### config.mk
export PLATFORM = asap7
export DESIGN_NAME = ysyx_24100027_pcunit
export DESIGN_NICKNAME = d
export VERILOG_FILES = /design/src/rtl/ysyx_24100027_pcunit.sv
export SDC_FILE = /design/constraint.sdc
export NUM_CORES = 1
export LEC_CHECK = 0
export BUFFER_PORTS_ARGS = -buffer_cell BUFx4_ASAP7_75t_R
export CAP_MARGIN = 10
export CORE_MARGIN = 1.2
export CORE_UTILIZATION = 40
export CORNER = TC
export DETAILED_ROUTE_END_ITERATION = 6
export PLACE_DENSITY = 0.61
export RECOVER_POWER = 50
export SYNTH_ARGS = -nofsm -noshare
export SYNTH_HDL_FRONTEND = slang
export SYNTH_SLANG_ARGS = --single-unit
### constraint.sdc
# times in ps, capacitances in fF
create_clock -name clk -period 850 [get_ports clk]
set_input_delay 85 -clock clk [delete_from_list [all_inputs] [get_ports clk]]
set_output_delay 85 -clock clk [all_outputs]
set_load 5 [all_outputs]
### src/rtl/ysyx_24100027_pcunit.sv
// Program-counter unit: holds the PC, issues fetch requests and computes the next PC on commit.
// Optional misaligned-target trap into HALT is enabled by defining YSYX_24100027_PCU_ALIGN_CHK_EN.
module ysyx_24100027_pcunit #(
   parameter logic [31:0] RESET_PC = 32'h8000_0000
) (
   input  logic        clk,
   input  logic        rst,
   input  logic        PCActr,
   input  logic        PCBctr,
   input  logic [31:0] imm,
   input  logic [31:0] rs1,
   input  logic        commit_valid,
   input  logic        trap_valid,
   input  logic [31:0] trap_pc,
   input  logic        fetch_ready,
   output logic        fetch_valid,
   output logic [31:0] fetch_pc,
   output logic [31:0] pc,
   output logic [31:0] snpc,
   output logic [63:0] retire_cnt,
`ifdef YSYX_24100027_PCU_ALIGN_CHK_EN
   output logic        misalign,
`endif
   output logic [1:0]  dbg_state
);

   // Handshake: a fetch transfers on a cycle where fetch_valid and fetch_ready are both high;
   // fetch_valid stays high and fetch_pc stays stable until that cycle.
   typedef enum logic [1:0] {
      FETCH = 2'd0,
      WAIT  = 2'd1
`ifdef YSYX_24100027_PCU_ALIGN_CHK_EN
      ,HALT = 2'd2
`endif
   } state_e;

   state_e      state_q, state_d;
   logic [31:0] pc_q, pc_d;
   logic [63:0] cnt_q, cnt_d;
   logic        fetch_valid_q, fetch_valid_d;
   logic [31:0] op_a, op_b, sum, dnpc;
`ifdef YSYX_24100027_PCU_ALIGN_CHK_EN
   logic        misalign_q, misalign_d;
`endif

   // jalr targets have bit 0 cleared; other paths keep the raw sum.
   always_comb begin
      op_a = PCActr ? imm : 32'd4;
      op_b = PCBctr ? rs1 : pc_q;
      sum  = op_a + op_b;
      dnpc = {sum[31:1], sum[0] & ~PCBctr};
   end

   always_comb begin
      state_d = state_q;
      pc_d    = pc_q;
      cnt_d   = cnt_q;
`ifdef YSYX_24100027_PCU_ALIGN_CHK_EN
      misalign_d = misalign_q;
`endif
      case (state_q)
         FETCH: begin
            if (fetch_valid_q && fetch_ready) state_d = WAIT;
         end
         WAIT: begin
            if (trap_valid) begin
               pc_d    = trap_pc;
               state_d = FETCH;
            end else if (commit_valid) begin
`ifdef YSYX_24100027_PCU_ALIGN_CHK_EN
               if (dnpc[1:0] != 2'b00) begin
                  state_d    = HALT;
                  misalign_d = 1'b1;
               end else
`endif
               begin
                  pc_d    = dnpc;
                  cnt_d   = cnt_q + 64'd1;
                  state_d = FETCH;
               end
            end
         end
`ifdef YSYX_24100027_PCU_ALIGN_CHK_EN
         HALT: state_d = HALT;
`endif
         default: state_d = FETCH;
      endcase
      fetch_valid_d = (state_d == FETCH);
   end

   always_ff @(posedge clk or posedge rst) begin
      if (rst) begin
         state_q       <= FETCH;
         pc_q          <= RESET_PC;
         cnt_q         <= 64'd0;
         fetch_valid_q <= 1'b1;
`ifdef YSYX_24100027_PCU_ALIGN_CHK_EN
         misalign_q    <= 1'b0;
`endif
      end else begin
         state_q       <= state_d;
         pc_q          <= pc_d;
         cnt_q         <= cnt_d;
         fetch_valid_q <= fetch_valid_d;
`ifdef YSYX_24100027_PCU_ALIGN_CHK_EN
         misalign_q    <= misalign_d;
`endif
      end
   end

   assign fetch_valid = fetch_valid_q;
   assign pc          = pc_q;
   assign fetch_pc    = pc_q;
   assign snpc        = pc_q + 32'd4;
   assign retire_cnt  = cnt_q;
   assign dbg_state   = state_q;
`ifdef YSYX_24100027_PCU_ALIGN_CHK_EN
   assign misalign    = misalign_q;
`endif

endmodule

==> results of run 1 <==
==> cells by family after synthesis <==
kind of cell | share of synthesized area
compound gates | 0.184
xor+xnor | 0.148
fa+ha+maj | 0.0116
buf+inv | 0.0785
flops | 0.285
other cells | 0.000671
simple gates | 0.293
==> layer usage <==
layer,vias up,share of wire,GRT usage
M1,4023,-,-
M2,5960,0.39,0.237
M3,723,0.45,0.192
M4,156,0.11,0.0400
M5,0,0.041,0.0236
M6,0,0,0
M7,-,0,0
==> through the flow <==
step / worst slack [ps] / instances / power (uW) / hold slack, ps / instance area [um^2]
3_5_place_dp: 185 / 1452 / 850 / 65.5 / 160
3_3_place_gp: 194 / 1452 / 849 / 65.4 / 160
4_1_cts: 100 / 1468 / 934 / 39.2 / 163
6_report: 99.9 / 1468 / 929 / 39.8 / 162
2_1_floorplan: 232 / 1127 / 678 / 59.1 / 135
5_1_grt: 79.6 / 1468 / 962 / 37.3 / 162
==> power breakdown <==
| part | switching [uW] | total [uW] | internal, uW |
|---|---|---|---|
| clock | 58.3 | 84.8 | 26.5 |
| combinational | 339 | 631 | 292 |
| sequential | 52.0 | 213 | 161 |
==> cell usage in the layout (no fill, tap or decap), types with 17 or more instances in the layout <==
| cell type | n |
|---|---|
| BUFx4 | 273 |
| INVx1 | 114 |
| XNOR2x2 | 107 |
| DFFASRHQNx1 | 98 |
| TIEHIx1 | 98 |
| OR3x1 | 70 |
| AO21x1 | 66 |
| AND2x2 | 65 |
| NAND2x1 | 59 |
| OR2x2 | 45 |
| AND3x1 | 42 |
| OR4x1 | 35 |
| NOR2x1 | 35 |
| OA21x2 | 30 |
| AOI21x1 | 20 |
| AO221x1 | 19 |
| AND4x1 | 19 |
| OR5x1 | 18 |
| OAI21x1 | 18 |
| OA211x2 | 17 |
==> worst min-delay path: stages <==
cell and delay [ps]:
BUFx4 22, AOI21x1 12, AOI22x1 11
==> registers in the layout, indices dropped and copies added, names as in the netlist <==
signal	flops
dbg_state	1
fetch_valid	1
fetch_pc	32
retire_cnt	64
==> path summary, 6_finish.rpt <==
| kind | startpoint | cells after the start | endpoint | slack [ps] |
|---|---|---|---|---|
| max reg2reg | dbg_state[0]$_DFF_PP0_ | 8 | retire_cnt[63]$_DFFE_PP0P_ | 266 |
| max | fetch_pc[6]$_DFFE_PP0P_ | 10 | snpc[31] | 100 |
| min | trap_pc[13] | 3 | fetch_pc[13]$_DFFE_PP0P_ | 40 |
| max in group asynchronous | rst | 3 | fetch_valid$_DFF_PP1_ | 410 |
| min in group asynchronous | rst | 2 | retire_cnt[49]$_DFFE_PP0P_ | 152 |
| min reg2reg | fetch_pc[1]$_DFFE_PP0P_ | 1 | fetch_pc[1]$_DFFE_PP0P_ | 61 |
==> area by class of cell <==
| class | count | area, um^2 | area share |
|---|---|---|---|
| Tap cell | 132 | 3.85 | 0.0237 |
| Multi-Input combinational cell | 744 | 82.9 | 0.511 |
| Inverter | 114 | 4.99 | 0.0307 |
| Clock inverter | 7 | 1.27 | 0.00781 |
| Timing Repair Buffer | 265 | 27.0 | 0.166 |
| Clock buffer | 9 | 0.919 | 0.00565 |
| Tie cell | 99 | 4.33 | 0.0267 |
| Sequential cell | 98 | 37.1 | 0.229 |
==> reports/metrics.csv, run 1 <==
stage,metric,value,unit
critical_path,Arrival @ worst endpoint,665,ps
placement,IO buf count,264,
critical_path,critical path type,flop to output pin,
floorplan,row count,66,
synth,Post-synth ARST share,1.00,
drt,DRT M2 WL,1390,um
clock_tree,Num CTS Buffers,9,
sta,Max Freq,1330,MHz
drt,DRC,0,
clock_tree,Post-CTS Hold Buffers,0,
drt,Post-DRT Antenna Nets,0,
floorplan,Initial Utilization,0.407,
drt,vias per inst,7.40,
drt,routed len/inst,2.43,um
synth,sequential area share after synthesis,0.285,
synth,post-synth top area share,0.285,
grt,gr ovfl total,0,
job,MaxCap Viol Count,1,
drt,Total Wirelength,3570,um
placement,gpl congestion,0.588,
sta,crit path time final,750,ps
critical_path,CP max FO,5,
worst_hold_path,worst min-delay path class,primary input to flop,
critical_path,CP max stage cell,DFFASRHQNx1,
grt,largest net degree at the start of global routing,78,
sta,Slew @ Worst Pin,510,ps
grt,first-pass GRT wire length,5360,um
final_layout,fill cell count,1756,
floorplan,area of the die,418,um^2
synth,Synth cell types,38,
final_layout,Nets,1435,
synth,"Avg Cell Area, Syn",0.127,um^2
drt,DR WL M4,410,um
power,Power Dens Cells,5720,mW/mm^2
synth,synthesized netlist cell count,1030,
critical_path,crit path capture type,output pin,
sta,Setup Viol. Count Final,0,
clock_tree,clock sink total,98,
critical_path,Critical Path RT,765,ps
synth,synth warn,1,
grt,vias in the first global route,9924,
synth,most common cell in the netlist,INVx1,
sta,Max-slew headroom,-0.592,
synth,synthesized cell area,130,um^2
critical_path,buffer and inverter count on the worst path,1,
placement,post-detail-place hpwl,2880,um
critical_path,CP startpoint kind,flop,
power,static leakage,0.123,uW
final_layout,share of post-route cells with drive strength above 1,0.431,
status,outcome,"finished, violations left",
sta,final hold viol count,0,
clock_tree,clk slew on worst S/H paths,37,ps
power,Max IR drop VDD,1830,uV
floorplan,Top Ports,266,
clock_tree,CTS tree,built,
synth,Main synth FF type,DFFASRHQNx1,
clock_tree,PostCTS Resize Cnt,0,
critical_path,"Critical Path, Cell by Cell","OR5x1, OR3x1, OR3x1, OR4x1, OR4x1, OR5x1, OR3x1, OR4x1, XNOR2x1, BUFx4",
synth,Synth top cells by count,"INVx1 (114), XNOR2x2 (107), DFFASRHQNx1 (98)",
sta,setup_tns,0,ps
status,failing checks,"max-capacitance violations, max-slew violations",
synth,cell taking the most area after synthesis,DFFASRHQNx1,
drt,DR pass1 iterations,4,
critical_path,critical path's largest stage delay,85,ps
clock_tree,Clock Latency Late Sink,71,ps
drt,routed wl M3,1620,um
drt,vias after detailed routing,10862,
clock_tree,CTS Root Cell,BUFx4,
floorplan,die height,20.5,um
critical_path,Crit path max-delay family,simple AND/OR/NAND/NOR gates,
final_layout,antenna fix cells,0,
floorplan,Die W,20.5,um
final_layout,Finished Core Util,0.507,
clock_tree,Post-CTS Setup Repair Bufs,0,
synth,"top cells by area, synth","DFFASRHQNx1 (28%), XNOR2x2 (13%), OR3x1 (4.7%)",
sta,RSZ-0062 raised after global routing,no,
final_layout,synthesis-to-layout area growth,24.6,%
floorplan,Placeable Area,320,um^2
sta,Final Max Slew Viols,57,
synth,"flops & latches, synth",98,
drt,DRT iter0 DRCs,190,
sta,Fin Clk Skew,7.94,ps
clock_tree,Clock Path Buffers,2,
grt,GRT Total Usage,0.101,
sta,Tcrit/Tclk final,0.883,
clock_tree,Max H-tree Level,3,
Power figures use the tool's default switching activity.
==> run 2: changes to the inputs <==
==> config.mk (replaced) <==
export PLATFORM = asap7
export DESIGN_NAME = ysyx_24100027_pcunit
export DESIGN_NICKNAME = d
export VERILOG_FILES = /design/src/rtl/ysyx_24100027_pcunit.sv
export SDC_FILE = /design/constraint.sdc
export NUM_CORES = 1
export LEC_CHECK = 0
export CAP_MARGIN = 15
export CORE_MARGIN = 1.2
export CORE_UTILIZATION = 40
export CORNER = TC
export DETAILED_ROUTE_END_ITERATION = 6
export DONT_BUFFER_PORTS = 1
export PLACE_DENSITY = 0.54
export SYNTH_ARGS = -nofsm -noshare
export SYNTH_HDL_FRONTEND = slang
export SYNTH_SLANG_ARGS = --single-unit
==> run 2 against run 1 <==
Net effect: the run now ends clean; die area unchanged; count of clock-buffer cells in the layout up 1; via count down 11%; first-iteration DRC count up 28%; largest power group unchanged; global-route usage down 0.56 points.
==> reports/metrics.csv, run 2 (synthesis results as in run 1) <==
stage,metric,value,unit,change
sta,Fin Clk Skew,6.96,ps,was 7.94 ps
floorplan,Placeable Area,320,um^2,unchanged
grt,gr ovfl total,0,,unchanged
clock_tree,Post-CTS Setup Repair Bufs,0,,unchanged
power,Power Dens Cells,5730,mW/mm^2,was 5720 mW/mm^2
worst_hold_path,worst min-delay path class,primary input to flop,,unchanged
floorplan,Initial Utilization,0.407,,unchanged
critical_path,crit path capture type,output pin,,unchanged
final_layout,"commonest non-fill, non-tap cell in the layout",INVx1,,was BUFx4
grt,first-pass GRT wire length,4930,um,was 5360 um
critical_path,Critical Path RT,765,ps,about the same
worst_hold_path,hold path startpoint,trap_pc[13],,unchanged
sta,Setup Viol. Count Final,0,,unchanged
clock_tree,Clock Path Buffers,2,,unchanged
drt,vias after detailed routing,9613,,was 10862
clock_tree,Max H-tree Level,3,,unchanged
drt,DR pass1 iterations,4,,unchanged
critical_path,"Critical Path, Cell by Cell","OR5x1, OR3x1, OR3x1, OR4x1, OR4x1, OR5x1, OR3x1, OR4x1, XNOR2x1",,"was OR5x1, OR3x1, OR3x1, OR4x1, OR4x1, OR5x1, OR3x1, OR4x1, XNOR2x1, BUFx4"
power,static leakage,0.0890,uW,was 0.123 uW
sta,final hold viol count,0,,unchanged
clock_tree,Num CTS Buffers,9,,unchanged
critical_path,Arrival @ worst endpoint,668,ps,was 665 ps
critical_path,critical path's largest stage delay,105,ps,was 85 ps
clock_tree,CTS Root Cell,BUFx4,,unchanged
sta,crit path time final,753,ps,was 750 ps
grt,vias in the first global route,8500,,was 9924
final_layout,max FFs per register,64,,unchanged
sta,Hold Slack,18.1,ps,was 39.8 ps
floorplan,Top Ports,266,,unchanged
drt,DRT iter0 DRCs,243,,was 190
critical_path,CP Launch Point,fetch_pc[2]$_DFFE_PP0P_,,was fetch_pc[6]$_DFFE_PP0P_
floorplan,area of the die,418,um^2,unchanged
sta,Final Max Slew Viols,0,,was 57
final_layout,Nets,1172,,was 1435
clock_tree,clk slew on worst S/H paths,36,ps,was 37 ps
critical_path,critical path type,flop to output pin,,unchanged
power,Overall Power,779,uW,was 929 uW
clock_tree,CTS tree,built,,unchanged
power,Max IR drop VDD,1050,uV,was 1830 uV
critical_path,CP startpoint kind,flop,,unchanged
placement,post-detail-place hpwl,2710,um,was 2880 um
placement,gpl congestion,0.572,,was 0.588
drt,DRC,0,,unchanged
clock_tree,Post-CTS Hold Buffers,0,,unchanged
floorplan,die height,20.5,um,unchanged
sta,setup_tns,0,ps,unchanged
clock_tree,Clock Latency Late Sink,70,ps,was 71 ps
critical_path,RR Startpoint,dbg_state[0]$_DFF_PP0_,,unchanged
critical_path,Crit path max-delay family,simple AND/OR/NAND/NOR gates,,unchanged
job,MaxCap Viol Count,0,,was 1
final_layout,final instance area,136,um^2,was 162 um^2
sta,Max-slew headroom,0.313,,was -0.592
grt,largest net degree at the start of global routing,78,,unchanged
final_layout,antenna fix cells,0,,unchanged
final_layout,most frequent cells in the layout,"INVx1 (113), XNOR2x2 (107), DFFASRHQNx1 (98), TIEHIx1 (98), OR3x1 (70)",,"was BUFx4 (273), INVx1 (114), XNOR2x2 (107), DFFASRHQNx1 (98), TIEHIx1 (98)"
critical_path,CP max FO,6,,was 5
drt,routed len/inst,2.84,um,was 2.43 um
sta,RSZ-0062 raised after global routing,no,,unchanged
placement,IO buf count,0,,was 264
status,outcome,"complete, no violations",,"was finished, violations left"
drt,Post-DRT Antenna Nets,0,,unchanged
clock_tree,clock sink total,98,,unchanged
sta,Tcrit/Tclk final,0.886,,was 0.883
final_layout,synthesis-to-layout area growth,4.24,%,was 24.6%
drt,vias per inst,7.98,,was 7.40
grt,GRT Total Usage,0.0950,,was 0.101
floorplan,row count,66,,unchanged
critical_path,buffer and inverter count on the worst path,0,,was 1
critical_path,CP max stage cell,DFFASRHQNx1,,unchanged
floorplan,Die W,20.5,um,unchanged
clock_tree,PostCTS Resize Cnt,0,,unchanged
sta,Slew @ Worst Pin,220,ps,was 510 ps
drt,Total Wirelength,3420,um,was 3570 um
final_layout,share of post-route cells with drive strength above 1,0.293,,was 0.431
sta,Max Freq,1330,MHz,about the same
placement,"Cell Area, Placed",133,um^2,was 160 um^2
==> run 2: layer usage <==
metal  track usage  vias up  wire (um)
M4          0.0449      192        409
M7               0        -          0
M5          0.0276        0        184
M2           0.220     5290       1340
M6               0        0          0
M1               -     3499          -
M3           0.175      632       1490
==> run 2: cell type report <==
cell class / instances / area, um^2
well taps: 132 / 3.85
multi-input cells: 744 / 82.9
fillers: 1739 / 184
clock inverters: 6 / 1.36
tie cells: 99 / 4.33
inverters: 114 / 5.02
flip-flops and latches: 98 / 37.1
repair buffers: 2 / 0.175
clock buffers: 10 / 1.12
==> run 2: per-stage QoR <==
stage,cells,util,setup WS [ps]
after floorplan,1127,-,232
after global placement,1189,0.417,186
after detailed placement,1189,0.417,179
after CTS,1205,0.424,95.9
after global routing,1205,0.424,78.3
final,1205,0.424,97.2
==> run 2: power breakdown <==
| group | internal [uW] | switching [uW] |
|---|---|---|
| logic | 169 | 307 |
| registers | 161 | 54.5 |
| clock network | 30.2 | 56.6 |
| total | 360 | 418 |
==> run 2: path summary, 6_finish.rpt <==
| check | endpoint | slack (ps) | cells after the start |
|---|---|---|---|
| setup / recovery | snpc[31] | 97 | 9 |
| hold / removal | fetch_pc[13]$_DFFE_PP0P_ | 18 | 2 |
| setup reg to reg | retire_cnt[63]$_DFFE_PP0P_ | 273 | 8 |
| hold reg to reg | fetch_pc[1]$_DFFE_PP0P_ | 65 | 1 |
| max in group asynchronous | fetch_valid$_DFF_PP1_ | 636 | 2 |
| min in group asynchronous | fetch_pc[0]$_DFFE_PP0P_ | 26 | 1 |
==> run 2: worst register-to-register path, delay by kind of cell (launching register included) <==
| kind | cells | stage delay, ps |
|---|---|---|
| DFF | 1 | 125 |
| xor gates and xnor gates | 1 | 31 |
| and+or+nand+nor | 7 | 411 |
==> run 3: changes to the inputs <==
--- a/config.mk
+++ b/config.mk
@@ -11,7 +11,8 @@
 export CORNER = TC
 export DETAILED_ROUTE_END_ITERATION = 6
 export DONT_BUFFER_PORTS = 1
-export PLACE_DENSITY = 0.54
+export PLACE_DENSITY = 0.68
 export SYNTH_ARGS = -nofsm -noshare
 export SYNTH_HDL_FRONTEND = slang
 export SYNTH_SLANG_ARGS = --single-unit
+export TNS_END_PERCENT = 50
==> run 3 against run 2 <==
Net effect: via count rose by 0.98%; routed wire length fell by 4.2%; flip-flop and latch count did not move; global-route usage fell by 0.38 points; hold slack improved by 1.4 ps; largest cell class unchanged; largest power group unchanged.
==> reports/metrics.csv, run 3 (synthesis results as in run 1) <==
stage,metric,value,unit,change
status,outcome,"complete, no violations",,unchanged
power,Max IR drop VDD,1260,uV,was 1050 uV
final_layout,most frequent cells in the layout,"INVx1 (113), XNOR2x2 (107), DFFASRHQNx1 (98), TIEHIx1 (98), OR3x1 (70)",,unchanged
critical_path,worst reg2reg path depth,9,,was 8
sta,Fin Clk Skew,6.24,ps,was 6.96 ps
grt,first-pass GRT wire length,4770,um,was 4930 um
drt,routed len/inst,2.72,um,was 2.84 um
final_layout,"commonest non-fill, non-tap cell in the layout",INVx1,,unchanged
grt,vias in the first global route,8530,,was 8500
clock_tree,PostCTS Resize Cnt,0,,unchanged
final_layout,Register Area,37.1,um^2,unchanged
critical_path,Crit path max-delay family,simple AND/OR/NAND/NOR gates,,unchanged
clock_tree,Num CTS Buffers,9,,unchanged
final_layout,fill cell count,1675,,was 1739
final_layout,max FFs per register,64,,unchanged
worst_hold_path,cell depth of the worst hold path,2,,unchanged
critical_path,crit path capture type,output pin,,unchanged
final_layout,share of post-route cells with drive strength above 1,0.293,,unchanged
final_layout,Finished Core Util,0.423,,was 0.424
drt,vias per inst,8.06,,was 7.98
final_layout,synthesis-to-layout area growth,3.90,%,was 4.24%
power,static leakage,0.0886,uW,was 0.0890 uW
clock_tree,Max H-tree Level,3,,unchanged
worst_hold_path,worst min-delay path class,primary input to flop,,unchanged
critical_path,"Critical Path, Cell by Cell","OR5x1, OR3x1, OR3x1, OR4x1, OR4x1, OR5x1, OR3x1, OR4x1, XNOR2x1",,unchanged
sta,final hold viol count,0,,unchanged
sta,setup_tns,0,ps,unchanged
critical_path,Critical Path RT,765,ps,about the same
final_layout,antenna fix cells,0,,unchanged
drt,vias after detailed routing,9707,,was 9613
sta,Final Max Slew Viols,0,,unchanged
critical_path,Arrival @ worst endpoint,655,ps,was 668 ps
power,Power Dens Cells,5660,mW/mm^2,was 5730 mW/mm^2
critical_path,RR Endpoint,retire_cnt[63]$_DFFE_PP0P_,,unchanged
clock_tree,clock sink total,98,,unchanged
floorplan,row count,66,,unchanged
drt,DRT iter0 DRCs,284,,was 243
drt,Post-DRT Antenna Nets,0,,unchanged
critical_path,cell count along the critical path,9,,unchanged
placement,IO buf count,0,,unchanged
placement,post-detail-place hpwl,2610,um,was 2710 um
clock_tree,Clock Latency Late Sink,69,ps,was 70 ps
grt,GRT Total Usage,0.0912,,was 0.0950
grt,largest net degree at the start of global routing,78,,unchanged
critical_path,critical path type,flop to output pin,,unchanged
critical_path,CP max stage cell,DFFASRHQNx1,,unchanged
sta,Tcrit/Tclk final,0.870,,was 0.886
critical_path,buffer and inverter count on the worst path,0,,unchanged
drt,DRC,0,,unchanged
floorplan,Top Ports,266,,unchanged
floorplan,die height,20.5,um,unchanged
critical_path,RR Startpoint,retire_cnt[3]$_DFFE_PP0P_,,was dbg_state[0]$_DFF_PP0_
clock_tree,Clock Path Buffers,2,,unchanged
sta,Max-slew headroom,0.306,,was 0.313
clock_tree,CTS Root Cell,BUFx4,,unchanged
floorplan,Placeable Area,320,um^2,unchanged
sta,crit path time final,740,ps,was 753 ps
sta,Setup Viol. Count Final,0,,unchanged
critical_path,critical path's largest stage delay,102,ps,was 105 ps
drt,Total Wirelength,3280,um,was 3420 um
floorplan,Die W,20.5,um,unchanged
clock_tree,Post-CTS Setup Repair Bufs,0,,unchanged
critical_path,CP max FO,6,,unchanged
worst_hold_path,worst hold endpoint,dbg_state[0]$_DFF_PP0_,,was fetch_pc[13]$_DFFE_PP0P_
final_layout,Nets,1173,,was 1172
sta,Max Freq,1350,MHz,was 1330 MHz
critical_path,worst reg2reg setup slack,298,ps,was 273 ps
floorplan,area of the die,418,um^2,unchanged
placement,gpl congestion,0.587,,was 0.572
placement,"Cell Area, Placed",134,um^2,was 133 um^2
clock_tree,CTS tree,built,,unchanged
worst_hold_path,hold path startpoint,fetch_ready,,was trap_pc[13]
sta,Hold Slack,19.5,ps,was 18.1 ps
final_layout,final instance area,136,um^2,about the same
critical_path,CP startpoint kind,flop,,unchanged
power,Overall Power,766,uW,was 779 uW
drt,DR pass1 iterations,4,,unchanged
clock_tree,Post-CTS Hold Buffers,0,,unchanged
final_layout,area of the multi-input gates,82.9,um^2,unchanged
floorplan,Initial Utilization,0.407,,unchanged
clock_tree,clk slew on worst S/H paths,31,ps,was 36 ps
grt,gr ovfl total,0,,unchanged
sta,RSZ-0062 raised after global routing,no,,unchanged
sta,Slew @ Worst Pin,222,ps,was 220 ps
job,MaxCap Viol Count,0,,unchanged
-- run 3: layout make-up --
cell class	count	area share
Timing Repair Buffer	3	0.00194
Inverter	114	0.0370
Clock inverter	5	0.00635
Multi-Input combinational cell	744	0.612
Tie cell	99	0.0320
Sequential cell	98	0.274
Clock buffer	10	0.00807
Tap cell	132	0.0284
-- run 3: worst max path at each step --
stage                     to  slack, ps                     from
floorplan           snpc[31]        232  fetch_pc[2]$_DFFE_PP0P_
global placement    snpc[31]        192  fetch_pc[2]$_DFFE_PP0P_
detailed placement  snpc[31]        186  fetch_pc[2]$_DFFE_PP0P_
CTS                 snpc[31]        105  fetch_pc[2]$_DFFE_PP0P_
global route        snpc[31]         87  fetch_pc[2]$_DFFE_PP0P_
finish              snpc[31]        110  fetch_pc[2]$_DFFE_PP0P_
-- run 3: per-stage QoR --
stage               worst slack (ps)  cells
finish                           110   1205
global placement                 192   1190
CTS                              105   1205
detailed placement               186   1190
global route                    87.1   1205
floorplan                        232   1127
-- run 3: power breakdown --
group	switching [uW]	leakage [uW]	total, uW	internal (uW)
Clock	49.5	0.00183	75.9	26.4
Combinational	311	0.0698	481	170
Sequential	48.8	0.0170	210	161
Total	409	0.0886	766	357
-- run 3: routing by layer --
layer | up-vias | track usage | wire, um
M1 | 3498 | - | -
M2 | 5340 | 0.201 | 1200
M3 | 663 | 0.176 | 1490
M4 | 202 | 0.0407 | 398
M5 | 2 | 0.0290 | 185
M6 | 2 | 0 | 0
M7 | - | 0 | 0
